<file path="src/rtl/multiply_dispatcher_if.sv">
// Bundles the operand stream, the Multiplier control/result wires and the
// product stream that the dispatcher sits between.
interface multiply_dispatcher_if #(
  parameter int unsigned N     = 4,
  parameter int unsigned DEPTH = 4
);
  localparam int unsigned CW = $clog2(DEPTH) + 1;

  // upstream operand stream
  logic             i_valid;
  logic             o_ready;
  logic [N-1:0]     i_multiplicand;
  logic [N-1:0]     i_multiplier;
  logic [CW-1:0]    o_count;

  // Multiplier side
  logic             o_start;
  logic [N-1:0]     o_multiplicand;
  logic [N-1:0]     o_multiplier;
  logic             i_finished;
  logic [2*N-1:0]   i_product;

  // downstream product stream
  logic             o_valid;
  logic             i_ready;
  logic [2*N-1:0]   o_product;

  // dispatcher side
  modport slave (
    input  i_valid, i_multiplicand, i_multiplier, i_finished, i_product, i_ready,
    output o_ready, o_count, o_start, o_multiplicand, o_multiplier, o_valid, o_product
  );

  // operand source / Multiplier / product sink side
  modport master (
    output i_valid, i_multiplicand, i_multiplier, i_finished, i_product, i_ready,
    input  o_ready, o_count, o_start, o_multiplicand, o_multiplier, o_valid, o_product
  );
endinterface

</file>
<file path="src/rtl/multiply_dispatcher.sv">
// Operand FIFO in front of a sequential Multiplier: issues one operand pair at a
// time with a start pulse and returns products in order on a valid/ready stream.
module multiply_dispatcher #(
  parameter int unsigned N     = 4,
  parameter int unsigned DEPTH = 4
) (
  input  logic                 i_clock,
  input  logic                 i_reset,
  multiply_dispatcher_if.slave bus
);
  localparam int unsigned AW = (DEPTH > 1) ? $clog2(DEPTH) : 1;
  localparam int unsigned CW = $clog2(DEPTH) + 1;
  localparam int unsigned EW = 2 * N;
  localparam int unsigned PW = 2 * N;

  localparam logic [1:0] S_IDLE  = 2'd0;
  localparam logic [1:0] S_START = 2'd1;
  localparam logic [1:0] S_WAIT  = 2'd2;
  localparam logic [1:0] S_HOLD  = 2'd3;

  logic [EW-1:0] mem [DEPTH];
  logic [AW-1:0] wr_ptr;
  logic [AW-1:0] rd_ptr;
  logic [CW-1:0] count_q;
  logic [CW-1:0] count_d;
  logic          ready_q;

  logic [1:0]    state_q;
  logic [1:0]    state_d;
  logic          start_q;
  logic          start_d;
  logic          valid_q;
  logic          valid_d;
  logic          pop;
  logic          load_product;
  logic [N-1:0]  mcand_q;
  logic [N-1:0]  mplier_q;
  logic [PW-1:0] product_q;

  logic          push;

  // ready reflects only the registered occupancy, so a pop never opens a full FIFO early
  assign push    = bus.i_valid & ready_q;
  assign count_d = count_q + CW'(push) - CW'(pop);

  always_ff @(posedge i_clock) begin
    if (push) begin
      mem[wr_ptr] <= {bus.i_multiplicand, bus.i_multiplier};
    end
  end

  always_ff @(posedge i_clock or negedge i_reset) begin
    if (!i_reset) begin
      wr_ptr  <= '0;
      rd_ptr  <= '0;
      count_q <= '0;
      ready_q <= 1'b1;
    end else begin
      if (push) begin
        wr_ptr <= wr_ptr + AW'(1);
      end
      if (pop) begin
        rd_ptr <= rd_ptr + AW'(1);
      end
      count_q <= count_d;
      ready_q <= (count_d < CW'(DEPTH));
    end
  end

  // next state and next registered outputs
  always_comb begin
    state_d      = state_q;
    pop          = 1'b0;
    load_product = 1'b0;
    case (state_q)
      S_IDLE: begin
        if (count_q != '0) begin
          pop     = 1'b1;
          state_d = S_START;
        end
      end
      S_START: begin
        state_d = S_WAIT;
      end
      S_WAIT: begin
        if (bus.i_finished) begin
          load_product = 1'b1;
          state_d      = S_HOLD;
        end
      end
      S_HOLD: begin
        if (bus.i_ready) begin
          state_d = S_IDLE;
        end
      end
      default: begin
        state_d = S_IDLE;
      end
    endcase
    start_d = (state_d == S_START);
    valid_d = (state_d == S_HOLD);
  end

  always_ff @(posedge i_clock or negedge i_reset) begin
    if (!i_reset) begin
      state_q   <= S_IDLE;
      start_q   <= 1'b0;
      valid_q   <= 1'b0;
      mcand_q   <= '0;
      mplier_q  <= '0;
      product_q <= '0;
    end else begin
      state_q <= state_d;
      start_q <= start_d;
      valid_q <= valid_d;
      // operands stay put from the pop until the next pop, covering START..HOLD
      if (pop) begin
        {mcand_q, mplier_q} <= mem[rd_ptr];
      end
      if (load_product) begin
        product_q <= bus.i_product;
      end
    end
  end

  assign bus.o_ready        = ready_q;
  assign bus.o_count        = count_q;
  assign bus.o_start        = start_q;
  assign bus.o_multiplicand = mcand_q;
  assign bus.o_multiplier   = mplier_q;
  assign bus.o_valid        = valid_q;
  assign bus.o_product      = product_q;
endmodule

</file>
<file path="src/flat_wrapper.sv">
// flat-port wrapper written by rule: the top's interface ports become plain ports
module multiply_dispatcher_flat 
#(
  parameter int unsigned N     = 4,
  parameter int unsigned DEPTH = 4
)
  (i_clock, i_reset, bus_i_valid, bus_i_multiplicand, bus_i_multiplier, bus_i_finished, bus_i_product, bus_i_ready, bus_o_ready, bus_o_count, bus_o_start, bus_o_multiplicand, bus_o_multiplier, bus_o_valid, bus_o_product);
  multiply_dispatcher_if #(.N(N), .DEPTH(DEPTH)) bus_i ();
  input  logic i_clock;
  input  logic i_reset;
  input wire logic [$bits(bus_i.i_valid)-1:0] bus_i_valid;
  input wire logic [$bits(bus_i.i_multiplicand)-1:0] bus_i_multiplicand;
  input wire logic [$bits(bus_i.i_multiplier)-1:0] bus_i_multiplier;
  input wire logic [$bits(bus_i.i_finished)-1:0] bus_i_finished;
  input wire logic [$bits(bus_i.i_product)-1:0] bus_i_product;
  input wire logic [$bits(bus_i.i_ready)-1:0] bus_i_ready;
  output wire logic [$bits(bus_i.o_ready)-1:0] bus_o_ready;
  output wire logic [$bits(bus_i.o_count)-1:0] bus_o_count;
  output wire logic [$bits(bus_i.o_start)-1:0] bus_o_start;
  output wire logic [$bits(bus_i.o_multiplicand)-1:0] bus_o_multiplicand;
  output wire logic [$bits(bus_i.o_multiplier)-1:0] bus_o_multiplier;
  output wire logic [$bits(bus_i.o_valid)-1:0] bus_o_valid;
  output wire logic [$bits(bus_i.o_product)-1:0] bus_o_product;
  assign bus_i.i_valid = bus_i_valid;
  assign bus_i.i_multiplicand = bus_i_multiplicand;
  assign bus_i.i_multiplier = bus_i_multiplier;
  assign bus_i.i_finished = bus_i_finished;
  assign bus_i.i_product = bus_i_product;
  assign bus_i.i_ready = bus_i_ready;
  assign bus_o_ready = bus_i.o_ready;
  assign bus_o_count = bus_i.o_count;
  assign bus_o_start = bus_i.o_start;
  assign bus_o_multiplicand = bus_i.o_multiplicand;
  assign bus_o_multiplier = bus_i.o_multiplier;
  assign bus_o_valid = bus_i.o_valid;
  assign bus_o_product = bus_i.o_product;
  multiply_dispatcher #(.N(N), .DEPTH(DEPTH)) u_core (.i_clock(i_clock), .i_reset(i_reset), .bus(bus_i));
endmodule
</file>
<file path="config.mk">
export PLATFORM = ihp-sg13g2
export DESIGN_NAME = multiply_dispatcher_flat
export DESIGN_NICKNAME = d
export VERILOG_FILES = /design/src/rtl/multiply_dispatcher_if.sv /design/src/rtl/multiply_dispatcher.sv /design/src/flat_wrapper.sv
export SDC_FILE = /design/constraint.sdc
export NUM_CORES = 1
export LEC_CHECK = 0
export ABC_CLOCK_PERIOD_IN_PS = 1900
export BUFFER_PORTS_ARGS = -buffer_cell sg13g2_buf_2
export CAP_MARGIN = 20
export CELL_PAD_IN_SITES_DETAIL_PLACEMENT = 0
export CELL_PAD_IN_SITES_GLOBAL_PLACEMENT = 2
export CORE_UTILIZATION = 33
export CTS_CLUSTER_SIZE = 5
export DETAILED_ROUTE_END_ITERATION = 10
export GPL_TIMING_DRIVEN = 1
export PLACE_DENSITY_LB_ADDON = 0.25
export SYNTH_ARGS = -nofsm -noshare
export SYNTH_HDL_FRONTEND = slang
export SYNTH_SLANG_ARGS = --single-unit
</file>
<file path="constraint.sdc">
create_clock -name i_clock -period 1.9 [get_ports i_clock]
set_input_delay 0.38 -clock i_clock [delete_from_list [all_inputs] [get_ports i_clock]]
set_output_delay 0.38 -clock i_clock [all_outputs]
set_load 0.005 [all_outputs]
</file>
==> results of run 1 <==
## sequential cells by signal, summed over array words and instances (netlist names)
signal,flops
u_core.bus.o_count,3
u_core.bus.o_multiplicand,4
u_core.bus.o_multiplier,4
u_core.bus.o_product,8
u_core.bus.o_ready,1
u_core.bus.o_start,1
u_core.bus.o_valid,1
u_core.mem,32
u_core.rd_ptr,2
u_core.state_q,2
u_core.wr_ptr,2
## metrics by stage
step / total power, mW / cell area, um^2 / util, % / instances
floorplan: 3.64 / 4810 / - / 194
global placement: 4.02 / 5190 / 38.9 / 237
detailed placement: 4.02 / 5190 / 38.9 / 237
CTS: 5.04 / 5600 / 42.0 / 258
global route: 5.24 / 5600 / 42.0 / 258
finish: 4.96 / 5600 / 42.0 / 258
## worst paths after layout
| path | start | endpoint | cells after the start |
|---|---|---|---|
| hold / removal | bus_i_product[2] | u_core.bus.o_product[2]$_DFFE_PN0P_ | 2 |
| min in group asynchronous | i_reset | u_core.state_q[0]$_DFF_PN0_ | 1 |
| hold reg to reg | u_core.state_q[1]$_DFF_PN0_ | u_core.bus.o_valid$_DFF_PN0_ | 2 |
| setup reg to reg | u_core.state_q[0]$_DFF_PN0_ | u_core.bus.o_multiplier[3]$_DFFE_PN0P_ | 4 |
| setup / recovery | u_core.state_q[0]$_DFF_PN0_ | u_core.bus.o_multiplier[3]$_DFFE_PN0P_ | 4 |
| max in group asynchronous | i_reset | u_core.bus.o_product[4]$_DFFE_PN0P_ | 3 |
## per-layer routing
metal	global-route usage (%)	share of wire (%)	routed length, um	up-vias
Metal2	9.88	49	3500	633
Metal4	0	0.53	38	0
Metal1	-	-	-	795
Metal3	8.50	51	3650	7
Metal5	0	0	0	-
## cell usage after synthesis, types with 2 or more instances
cell	n
a21oi_1	4
nor2_1	3
buf_1	3
inv_1	5
nand2b_1	3
nor2_2	2
xor2_1	2
xnor2_1	3
mux4_1	8
or2_1	3
mux2_1	48
and3_1	2
nor3_1	3
dfrbpq_1	60
nor3_2	2
## report_power, final
part / switching, mW / total (mW) / internal, mW
sequential: 0.264 / 2.85 / 2.58
clock: 0.348 / 0.987 / 0.638
combinational: 0.366 / 1.13 / 0.762
total: 0.978 / 4.96 / 3.98
## cells by family after synthesis
| group | after synthesis |
|---|---|
| flops | 60 |
| mux | 56 |
| simple gates | 25 |
| buf+inv | 11 |
| compound gates | 5 |
| xor+xnor | 5 |
| other cells | 1 |
## final cells by class
cell class              instances  area [um^2]
flip-flops and latches         60         2940
fillers                       789         7730
tie cells                      32          232
clock inverters                 4         21.8
inverters                       6         34.5
multi-input cells              91         1550
clock buffers                  17          392
repair buffers                 48          428
==> summary.txt, run 1 <==
Run status
  • Status: finished, violations left
  • Failing checks: max-fanout violations

Yosys
  • Post-synthesis register bit count: 60
  • Yosys top cell area share: 64.1%
  • Synth warn: 1
  • Predominant post-synthesis flop cell: dfrbpq_1
  • Complex-gate fraction of the synthesized area: 1.03%
  • Synth unique cells: 27
  • Synth top area cells: dfrbpq_1, mux2_1, mux4_1
  • XOR/XNOR Fraction of Synth Area: 1.58%
  • Biggest area consumer among synthesized cells: dfrbpq_1
  • Seq/Total Area, Yosys: 64.1%
  • Mapped Area: 0.00459 mm^2
  • Syn avg cell area: 28.2 um^2
  • Mux cell area share after synthesis: 25.6%
  • Simple-gate portion of the synthesized area: 5.61%
  • Synth Instances: 163
  • Largest family of logic cells by synthesized area: multiplexers

Critical path
  • CP Data Required Time: 2.10 ns
  • CP Class: flip-flop to flip-flop
  • R2R Setup Slk: 0.65 ns
  • Worst Setup End Kind: flip-flop
  • Crit path launch type: flip-flop
  • Crit path cell chain: or2_1, a21oi_1, buf_2, mux2_1
  • Delay of the slowest critical-path stage: 0.33 ns
  • CP arrival: 1.46 ns
  • CP top delay family: compound AO/OA/AOI/OAI gates
  • Slowest CP cell: a21oi_1
  • Buf+Inv Stages, Crit Path: 1
  • Worst-path maximum fanout: 8

Final layout
  • Nets: 277
  • Diodes inserted: 0
  • Area growth, synth to finish: 22.1%
  • Share of cells above drive strength 1: 26.4%
  • Most common cell after layout, fill and taps aside: dfrbpq_1
  • Commonest non-fill, non-tap cells in the layout: dfrbpq_1, mux2_1, buf_2, tiehi, buf_8

Drt
  • DRC Markers: 0
  • Vias per cell: 5.56
  • Final antenna-violating net count: 0
  • Initial DRC Count: 48
  • DR WL/cell: 27.9 um
  • Final WL: 7190 um
  • DR pass1 iterations: 4
  • Via count: 1435

Timing
  • Final setup vio count: 0
  • Period minus WS final: 1.25 ns
  • Max-fanout violation count: 1
  • Fin Hold WS: 0.248 ns
  • Final Hold Viols: 0
  • Setup TNS Final: 0 ns
  • Clock skew: 0.00550 ns
  • Final Max Slew Viols: 0
  • Final worst-path setup slack: 0.645 ns
  • Max transition margin: 82.4%
  • Final worst-path cycle share: 66.0%
  • Worst-Margin Slew: 0.440 ns
  • Unrepaired setup endpoints after global routing: false
  • Fmax: 797 MHz

Global routing
  • Initial antenna violation count: 0
  • GRT overflow: 0
  • Largest net degree at the start of global routing: 17
  • GRT Total Usage: 4.57%
  • First-pass GRT wire length: 11300 um
  • Number of global-route vias before repair: 1619

Place
  • Port bufs: 42
  • Global placer's final weighted congestion: 0.474
  • Pre-CTS WS: 0.467 ns
  • Placed wire-length estimate: 5150 um

Power
  • Lkg Pwr: 519 nW
  • Power Dens Cells: 886 mW/mm^2
  • Maximum VDD drop: 8930 uV

Die
  • Core Rows: 30
  • Initial Utilization: 34.4%
  • Die X: 153 um
  • IO Count: 43
  • Die Area: 0.0234 mm^2
  • Tap cells: 0
  • Core ar.: 0.0133 mm^2
  • Die height: 153 um

Clock tree
  • H-Tree Depth: 4
  • Clock Sinks: 60
  • Num CTS Buffers: 17
  • CTS max path bufs: 2
  • Clk root buf: buf_4
  • Clock-pin slew on the worst setup and hold paths: 0.03 ns
  • # Post-CTS Setup Buffers: 0
  • Hold-fix buffer count after cts: 0
  • Worst-Skew Late Latency: 0.33 ns
  • CTS resizes: 0
  • CTS tree: done

Job
  • Max-Cap Viols: 0

Hold path
  • Hold Crit Class: primary input to flip-flop
(Power assumes the default switching activity.)
==> inputs of run 2 (changes only) <==
--- a/config.mk
+++ b/config.mk
@@ -5,7 +5,7 @@
 export SDC_FILE = /design/constraint.sdc
 export NUM_CORES = 1
 export LEC_CHECK = 0
-export ABC_CLOCK_PERIOD_IN_PS = 1900
+export ABC_CLOCK_PERIOD_IN_PS = 1200
 export BUFFER_PORTS_ARGS = -buffer_cell sg13g2_buf_2
 export CAP_MARGIN = 20
 export CELL_PAD_IN_SITES_DETAIL_PLACEMENT = 0
==> constraint.sdc (replaced) <==
create_clock -name i_clock -period 1.2 [get_ports i_clock]
set_input_delay 0.24 -clock i_clock [delete_from_list [all_inputs] [get_ports i_clock]]
set_output_delay 0.24 -clock i_clock [all_outputs]
set_load 0.005 [all_outputs]
==> summary.txt, run 2 (synthesis gave the netlist of run 1 again) <==
Run status
  • Status: finished, violations left
  • Failing checks: max-fanout violations

Timing
  • Fmax: 1020 MHz
  • Unrepaired setup endpoints after global routing: false
  • Final setup vio count: 0
  • Final Max Slew Viols: 0
  • Final worst-path cycle share: 81.8%
  • Setup TNS Final: 0 ns
  • Period minus WS final: 0.981 ns
  • Final Hold Viols: 0
  • Worst-Margin Slew: 0.421 ns
  • Max transition margin: 83.2%
  • Max-fanout violation count: 1
  • Clock skew: 0.00714 ns

Drt
  • DR WL/cell: 27.1 um
  • DR pass1 iterations: 4
  • Vias per cell: 5.44
  • Final antenna-violating net count: 0
  • Initial DRC Count: 91
  • Final WL: 7210 um
  • DRC Markers: 0
  • Via count: 1448

Global routing
  • GRT overflow: 0
  • Initial antenna violation count: 0
  • GRT Total Usage: 4.56%
  • First-pass GRT wire length: 11200 um
  • Number of global-route vias before repair: 1680
  • Largest net degree at the start of global routing: 17

Critical path
  • Slowest CP cell: dfrbpq_1
  • CP Data Required Time: 1.41 ns
  • CP arrival: 1.19 ns
  • Crit path launch type: flip-flop
  • Delay of the slowest critical-path stage: 0.20 ns
  • Worst-path maximum fanout: 7
  • Worst Setup End Kind: flip-flop
  • CP Class: flip-flop to flip-flop
  • Crit path cell chain: or2_1, a21oi_1, buf_2, mux2_1

Clock tree
  • Clk root buf: buf_4
  • Clock-pin slew on the worst setup and hold paths: 0.03 ns
  • Num CTS Buffers: 17
  • Hold-fix buffer count after cts: 0
  • CTS max path bufs: 2
  • CTS resizes: 0
  • Worst-Skew Late Latency: 0.33 ns
  • # Post-CTS Setup Buffers: 0
  • Clock Sinks: 60
  • CTS tree: done
  • H-Tree Depth: 4

Final layout
  • Area growth, synth to finish: 24.6%
  • Most common cell after layout, fill and taps aside: dfrbpq_1
  • Storage cell area: 0.00294 mm^2
  • Final instance area: 0.00572 mm^2
  • Multi-input logic area: 0.00155 mm^2
  • Commonest non-fill, non-tap cells in the layout: dfrbpq_1, mux2_1, buf_2, tiehi, buf_8
  • Max reg flops: 32
  • Nets: 285
  • Largest Register: u_core.mem
  • Non-Filler Instances: 266
  • FILL cells: 790
  • Diodes inserted: 0
  • Fin util: 42.9%
  • Share of cells above drive strength 1: 27.1%

Die
  • IO Count: 43
  • Die Area: 0.0234 mm^2
  • Core ar.: 0.0133 mm^2
  • Die X: 153 um
  • Die height: 153 um
  • Tap cells: 0
  • Initial Utilization: 34.4%
  • Core Rows: 30

Power
  • Pint: 6.38 mW
  • Lkg Pwr: 513 nW
  • Combinational power share: 23.8%
  • Sw Pwr: 1.56 mW
  • Clock power frac: 19.8%
  • Sw Share: 19.6%
  • Final Power: 7.94 mW
  • Seq pwr share: 56.5%
  • Maximum VDD drop: 13400 uV
  • Power Dens Cells: 1390 mW/mm^2

Hold path
  • Hold Crit Class: primary input to flip-flop

Place
  • Inst Count DP: 245
  • Placed wire-length estimate: 5370 um
  • Global placer's final weighted congestion: 0.481
  • Port bufs: 42
  • DP Area: 0.00530 mm^2

Job
  • Max-Cap Viols: 0
-- run 2: metrics by stage --
step,setup slack (ns),hold WS [ns]
floorplan,0.181,0.271
global placement,0.106,0.298
detailed placement,0.0748,0.302
CTS,0.191,0.0978
global route,0.118,0.0851
finish,0.219,0.109
-- run 2: area by class of cell --
class                   count  share of cell area, %
tie cells                  32                   4.06
clock inverters             4                  0.381
multi-input cells          91                   27.2
flip-flops and latches     60                   51.4
inverters                   6                  0.603
repair buffers             56                   9.49
clock buffers              17                   6.86
-- run 2: critical path, delay by kind of cell (launching register included) --
| family | cells | cell delay (ns) |
|---|---|---|
| compound gates | 1 | 0.13 |
| buf+inv | 1 | 0.18 |
| flops | 1 | 0.20 |
| mux | 1 | 0.18 |
| simple gates | 1 | 0.17 |
-- run 2: path summary, 6_finish.rpt --
path                                             startpoint                                        to  slack (ns)  cells past startpoint
min in group asynchronous                           i_reset           u_core.bus.o_count[0]$_DFF_PN0_        0.12                      1
worst max register to register  u_core.state_q[0]$_DFF_PN0_  u_core.bus.o_multiplicand[3]$_DFFE_PN0P_        0.22                      4
worst min register to register  u_core.state_q[1]$_DFF_PN0_              u_core.bus.o_valid$_DFF_PN0_        0.30                      2
worst max-delay path            u_core.state_q[0]$_DFF_PN0_  u_core.bus.o_multiplicand[3]$_DFFE_PN0P_        0.22                      4
worst min-delay path                       bus_i_product[0]       u_core.bus.o_product[0]$_DFFE_PN0P_        0.11                      2
max in group asynchronous                           i_reset              u_core.rd_ptr[0]$_DFFE_PN0P_        0.76                      2
-- run 2: power groups by stage --
| stage | sequential, mW | combinational (mW) | clock [mW] |
|---|---|---|---|
| global placement | 4.53 | 1.91 | 0 |
| detailed placement | 4.53 | 1.93 | 0 |
| floorplan | 4.38 | 1.39 | 0 |
| global route | 4.59 | 2.09 | 1.70 |
| CTS | 4.51 | 1.94 | 1.61 |
| finish | 4.48 | 1.89 | 1.57 |
-- run 2: metal layers --
| metal | vias to the layer above | GRT usage, % | wire [um] |
|---|---|---|---|
| Metal1 | 820 | - | - |
| Metal2 | 624 | 10.4 | 3630 |
| Metal3 | 4 | 8.07 | 3570 |
| Metal4 | 0 | 0 | 2 |
| Metal5 | - | 0 | 0 |
==> inputs of run 3 (changes only) <==
--- a/config.mk
+++ b/config.mk
@@ -5,7 +5,8 @@
 export SDC_FILE = /design/constraint.sdc
 export NUM_CORES = 1
 export LEC_CHECK = 0
-export ABC_CLOCK_PERIOD_IN_PS = 1200
+export ABC_AREA = 1
+export ABC_CLOCK_PERIOD_IN_PS = 840
 export BUFFER_PORTS_ARGS = -buffer_cell sg13g2_buf_2
 export CAP_MARGIN = 20
 export CELL_PAD_IN_SITES_DETAIL_PLACEMENT = 0
==> constraint.sdc (replaced) <==
create_clock -name i_clock -period 0.84 [get_ports i_clock]
set_input_delay 0.168 -clock i_clock [delete_from_list [all_inputs] [get_ports i_clock]]
set_output_delay 0.168 -clock i_clock [all_outputs]
set_load 0.005 [all_outputs]
==> summary.txt, run 3 <==
Job
  • Max-Cap Viols: 0

Timing
  • Final worst-path cycle share: 108%
  • Period minus WS final: 0.905 ns
  • Final Hold Viols: 0
  • Fmax: 1100 MHz
  • Final Max Slew Viols: 0
  • Worst-Margin Slew: 0.191 ns
  • Setup TNS Final: -0.358 ns
  • Clock skew: 0.00588 ns
  • Final setup vio count: 13
  • Max transition margin: 92.4%
  • Max-fanout violation count: 1
  • Unrepaired setup endpoints after global routing: true
  • Final worst-path setup slack: -0.0651 ns

Yosys
  • Synth top area cells: dfrbpq_1, o21ai_1, mux2_1
  • Yosys top cell area share: 61.5%
  • Largest family of logic cells by synthesized area: compound AO/OA/AOI/OAI gates
  • Complex-gate fraction of the synthesized area: 13.4%
  • Simple-gate portion of the synthesized area: 10.3%
  • Biggest area consumer among synthesized cells: dfrbpq_1
  • XOR/XNOR Fraction of Synth Area: 1.82%
  • Synth warn: 1
  • Mux cell area share after synthesis: 6.07%
  • Mapped Area: 0.00478 mm^2
  • Synth Instances: 256
  • Synth unique cells: 22
  • Seq/Total Area, Yosys: 61.5%
  • Synth top cells by count: dfrbpq_1, o21ai_1, nand2_1, inv_1, mux2_1
  • Predominant post-synthesis flop cell: dfrbpq_1
  • Post-synthesis register bit count: 60
  • Syn avg cell area: 18.7 um^2

Global routing
  • GRT Total Usage: 4.93%
  • Largest net degree at the start of global routing: 17
  • GRT overflow: 0
  • Number of global-route vias before repair: 2174
  • First-pass GRT wire length: 13100 um
  • Initial antenna violation count: 0

Critical path
  • R2R cell count: 8
  • Crit path cell chain: buf_2, buf_8, buf_8
  • Critical R2R Launch: u_core.state_q[0]$_DFF_PN0_
  • R2R Setup Slk: -0.05 ns
  • Delay of the slowest critical-path stage: 0.19 ns
  • Crit path launch type: flip-flop
  • Worst-path maximum fanout: 2
  • Worst path most repeated cell: buf_8
  • CP Class: flip-flop to primary output
  • Buf+Inv Stages, Crit Path: 3
  • Slowest CP cell: dfrbpq_2
  • CP Data Required Time: 0.67 ns
  • Worst Setup End Kind: primary output
  • CP arrival: 0.74 ns
  • Reg2Reg Capture Point: u_core.bus.o_count[2]$_DFF_PN0_
  • CP top delay family: buffers and inverters
  • Levels on crit path: 3
  • CP startpoint: u_core.bus.o_count[2]$_DFF_PN0_

Clock tree
  • H-Tree Depth: 4
  • Num CTS Buffers: 17
  • Clock-pin slew on the worst setup and hold paths: 0.03 ns
  • CTS tree: done
  • Clk root buf: buf_4
  • Worst-Skew Late Latency: 0.33 ns
  • Clock Sinks: 60
  • CTS max path bufs: 2

Drt
  • DRC Markers: 0
  • DR pass1 iterations: 4
  • Final WL: 8090 um
  • Vias per cell: 4.93
  • DR WL/cell: 20.1 um
  • Via count: 1987
  • Final antenna-violating net count: 0
  • Initial DRC Count: 52

Die
  • Die height: 155 um
  • IO Count: 43
  • Core ar.: 0.0141 mm^2
  • Die X: 155 um
  • Tap cells: 0
  • Initial Utilization: 34.0%
  • Die Area: 0.0241 mm^2
  • Core Rows: 31

Place
  • Placed wire-length estimate: 6120 um
  • Global placer's final weighted congestion: 0.455
  • Port bufs: 42

Hold path
  • WHS Path Cells: 2
  • Hold Crit Class: primary input to flip-flop
  • Hold endpoint: u_core.bus.o_product[0]$_DFFE_PN0P_
  • Critical hold path startpoint: bus_i_product[0]

Run status
  • Status: finished, violations left
  • Failing checks: max-fanout violations, negative setup slack

Final layout
  • Max reg flops: 32
  • Nets: 411
  • Largest Register: u_core.mem
  • Commonest non-fill, non-tap cells in the layout: o21ai_1, buf_2, dfrbpq_1, nand2_1, tiehi
  • Most common cell after layout, fill and taps aside: o21ai_1
  • FILL cells: 855
  • Diodes inserted: 0
  • Area growth, synth to finish: 34.7%
  • Share of cells above drive strength 1: 28.0%
  • Fin util: 45.8%

Power
  • Pint: 9.25 mW
  • Sw Share: 23.7%
  • Combinational power share: 28.7%
  • Sw Pwr: 2.87 mW
  • Lkg Pwr: 516 nW
  • Seq pwr share: 51.1%
  • Clock power frac: 20.2%
  • Final Power: 12.1 mW
  • Maximum VDD drop: 35300 uV
  • Power Dens Cells: 1880 mW/mm^2
-- run 3: changes by cell type after synthesis, sizes merged, moves of 8 or more --
| cell | change |
|---|---|
| o21ai | +60 |
| mux4 | -8 |
| inv | +22 |
| mux2 | -32 |
| nand2 | +40 |
| buf | +8 |
-- run 3: cell type report --
cell class	instances	area (um^2)	share of cell area, %
multi-input combinational	154	1520	23.5
timing repair buffer	97	1080	16.8
tie	32	232	3.61
clock buffer	28	472	7.33
sequential	60	2950	45.8
clock inverter	4	21.8	0.338
inverter	28	167	2.59
-- run 3: power by group through the flow --
stage | sequential, mW | combinational [mW] | clock, mW
after CTS | 6.20 | 3.36 | 2.52
final | 6.20 | 3.48 | 2.46
after detailed placement | 6.22 | 3.22 | 0
after global placement | 6.21 | 3.20 | 0
after global routing | 6.32 | 3.91 | 2.66
after floorplan | 6.15 | 1.87 | 0
-- run 3: stage by stage --
| step | worst slack (ns) | std cells | cell area (um^2) | hold slack, ns |
|---|---|---|---|---|
| final | -0.0651 | 403 | 6440 | 0.0346 |
| after global routing | -0.133 | 403 | 6440 | 0.0157 |
| after CTS | -0.0555 | 398 | 6340 | 0.0257 |
| after detailed placement | -0.130 | 359 | 5750 | 0.280 |
| after global placement | -0.101 | 359 | 5750 | 0.277 |
| after floorplan | -0.0420 | 287 | 5010 | 0.245 |
-- run 3: worst register-to-register path, stage by stage, from the launching register on --
cell,delay [ns]
dfrbpq_2,0.18
nor2_2,0.07
nand3_1,0.14
buf_2,0.12
a21oi_2,0.07
nand2_2,0.08
nand2_2,0.04
nand2_2,0.05
nand2_1,0.03
-- run 3: how the worst max path moves through the flow --
stage	to	slack, ns
after floorplan	u_core.bus.o_ready$_DFF_PN1_	-0.04
after global placement	u_core.mem[0][6]$_DFFE_PP_	-0.10
after detailed placement	u_core.mem[0][6]$_DFFE_PP_	-0.13
after CTS	u_core.bus.o_ready$_DFF_PN1_	-0.06
after global routing	u_core.bus.o_ready$_DFF_PN1_	-0.13
final	bus_o_count[2]	-0.07
-- run 3: cells by family after synthesis --
kind of cell / after synthesis
and+or+nand+nor: 62
DFF: 60
xor gates and xnor gates: 6
muxes: 16
buffers and inverters: 41
other: 1
AOI/OAI and AO/OA: 70
-- run 3: repair_timing --
action / in CTS / in global routing
resized for setup: 9 / 11
hold buffers: 1 / 0
pin swaps: 4 / 9
setup buffers: 6 / 5
setup endpoints to repair: 39 / 58
hold endpoints to repair: 1 / 0
-- run 3: per-layer routing --
layer	track usage, %	wire length, um	up-vias	part of all wire, %
Metal4	0	37	2	0.46
Metal3	9.35	4150	9	51
Metal2	10.4	3900	834	48
Metal1	-	-	1142	-
Metal5	0	2	-	0.025
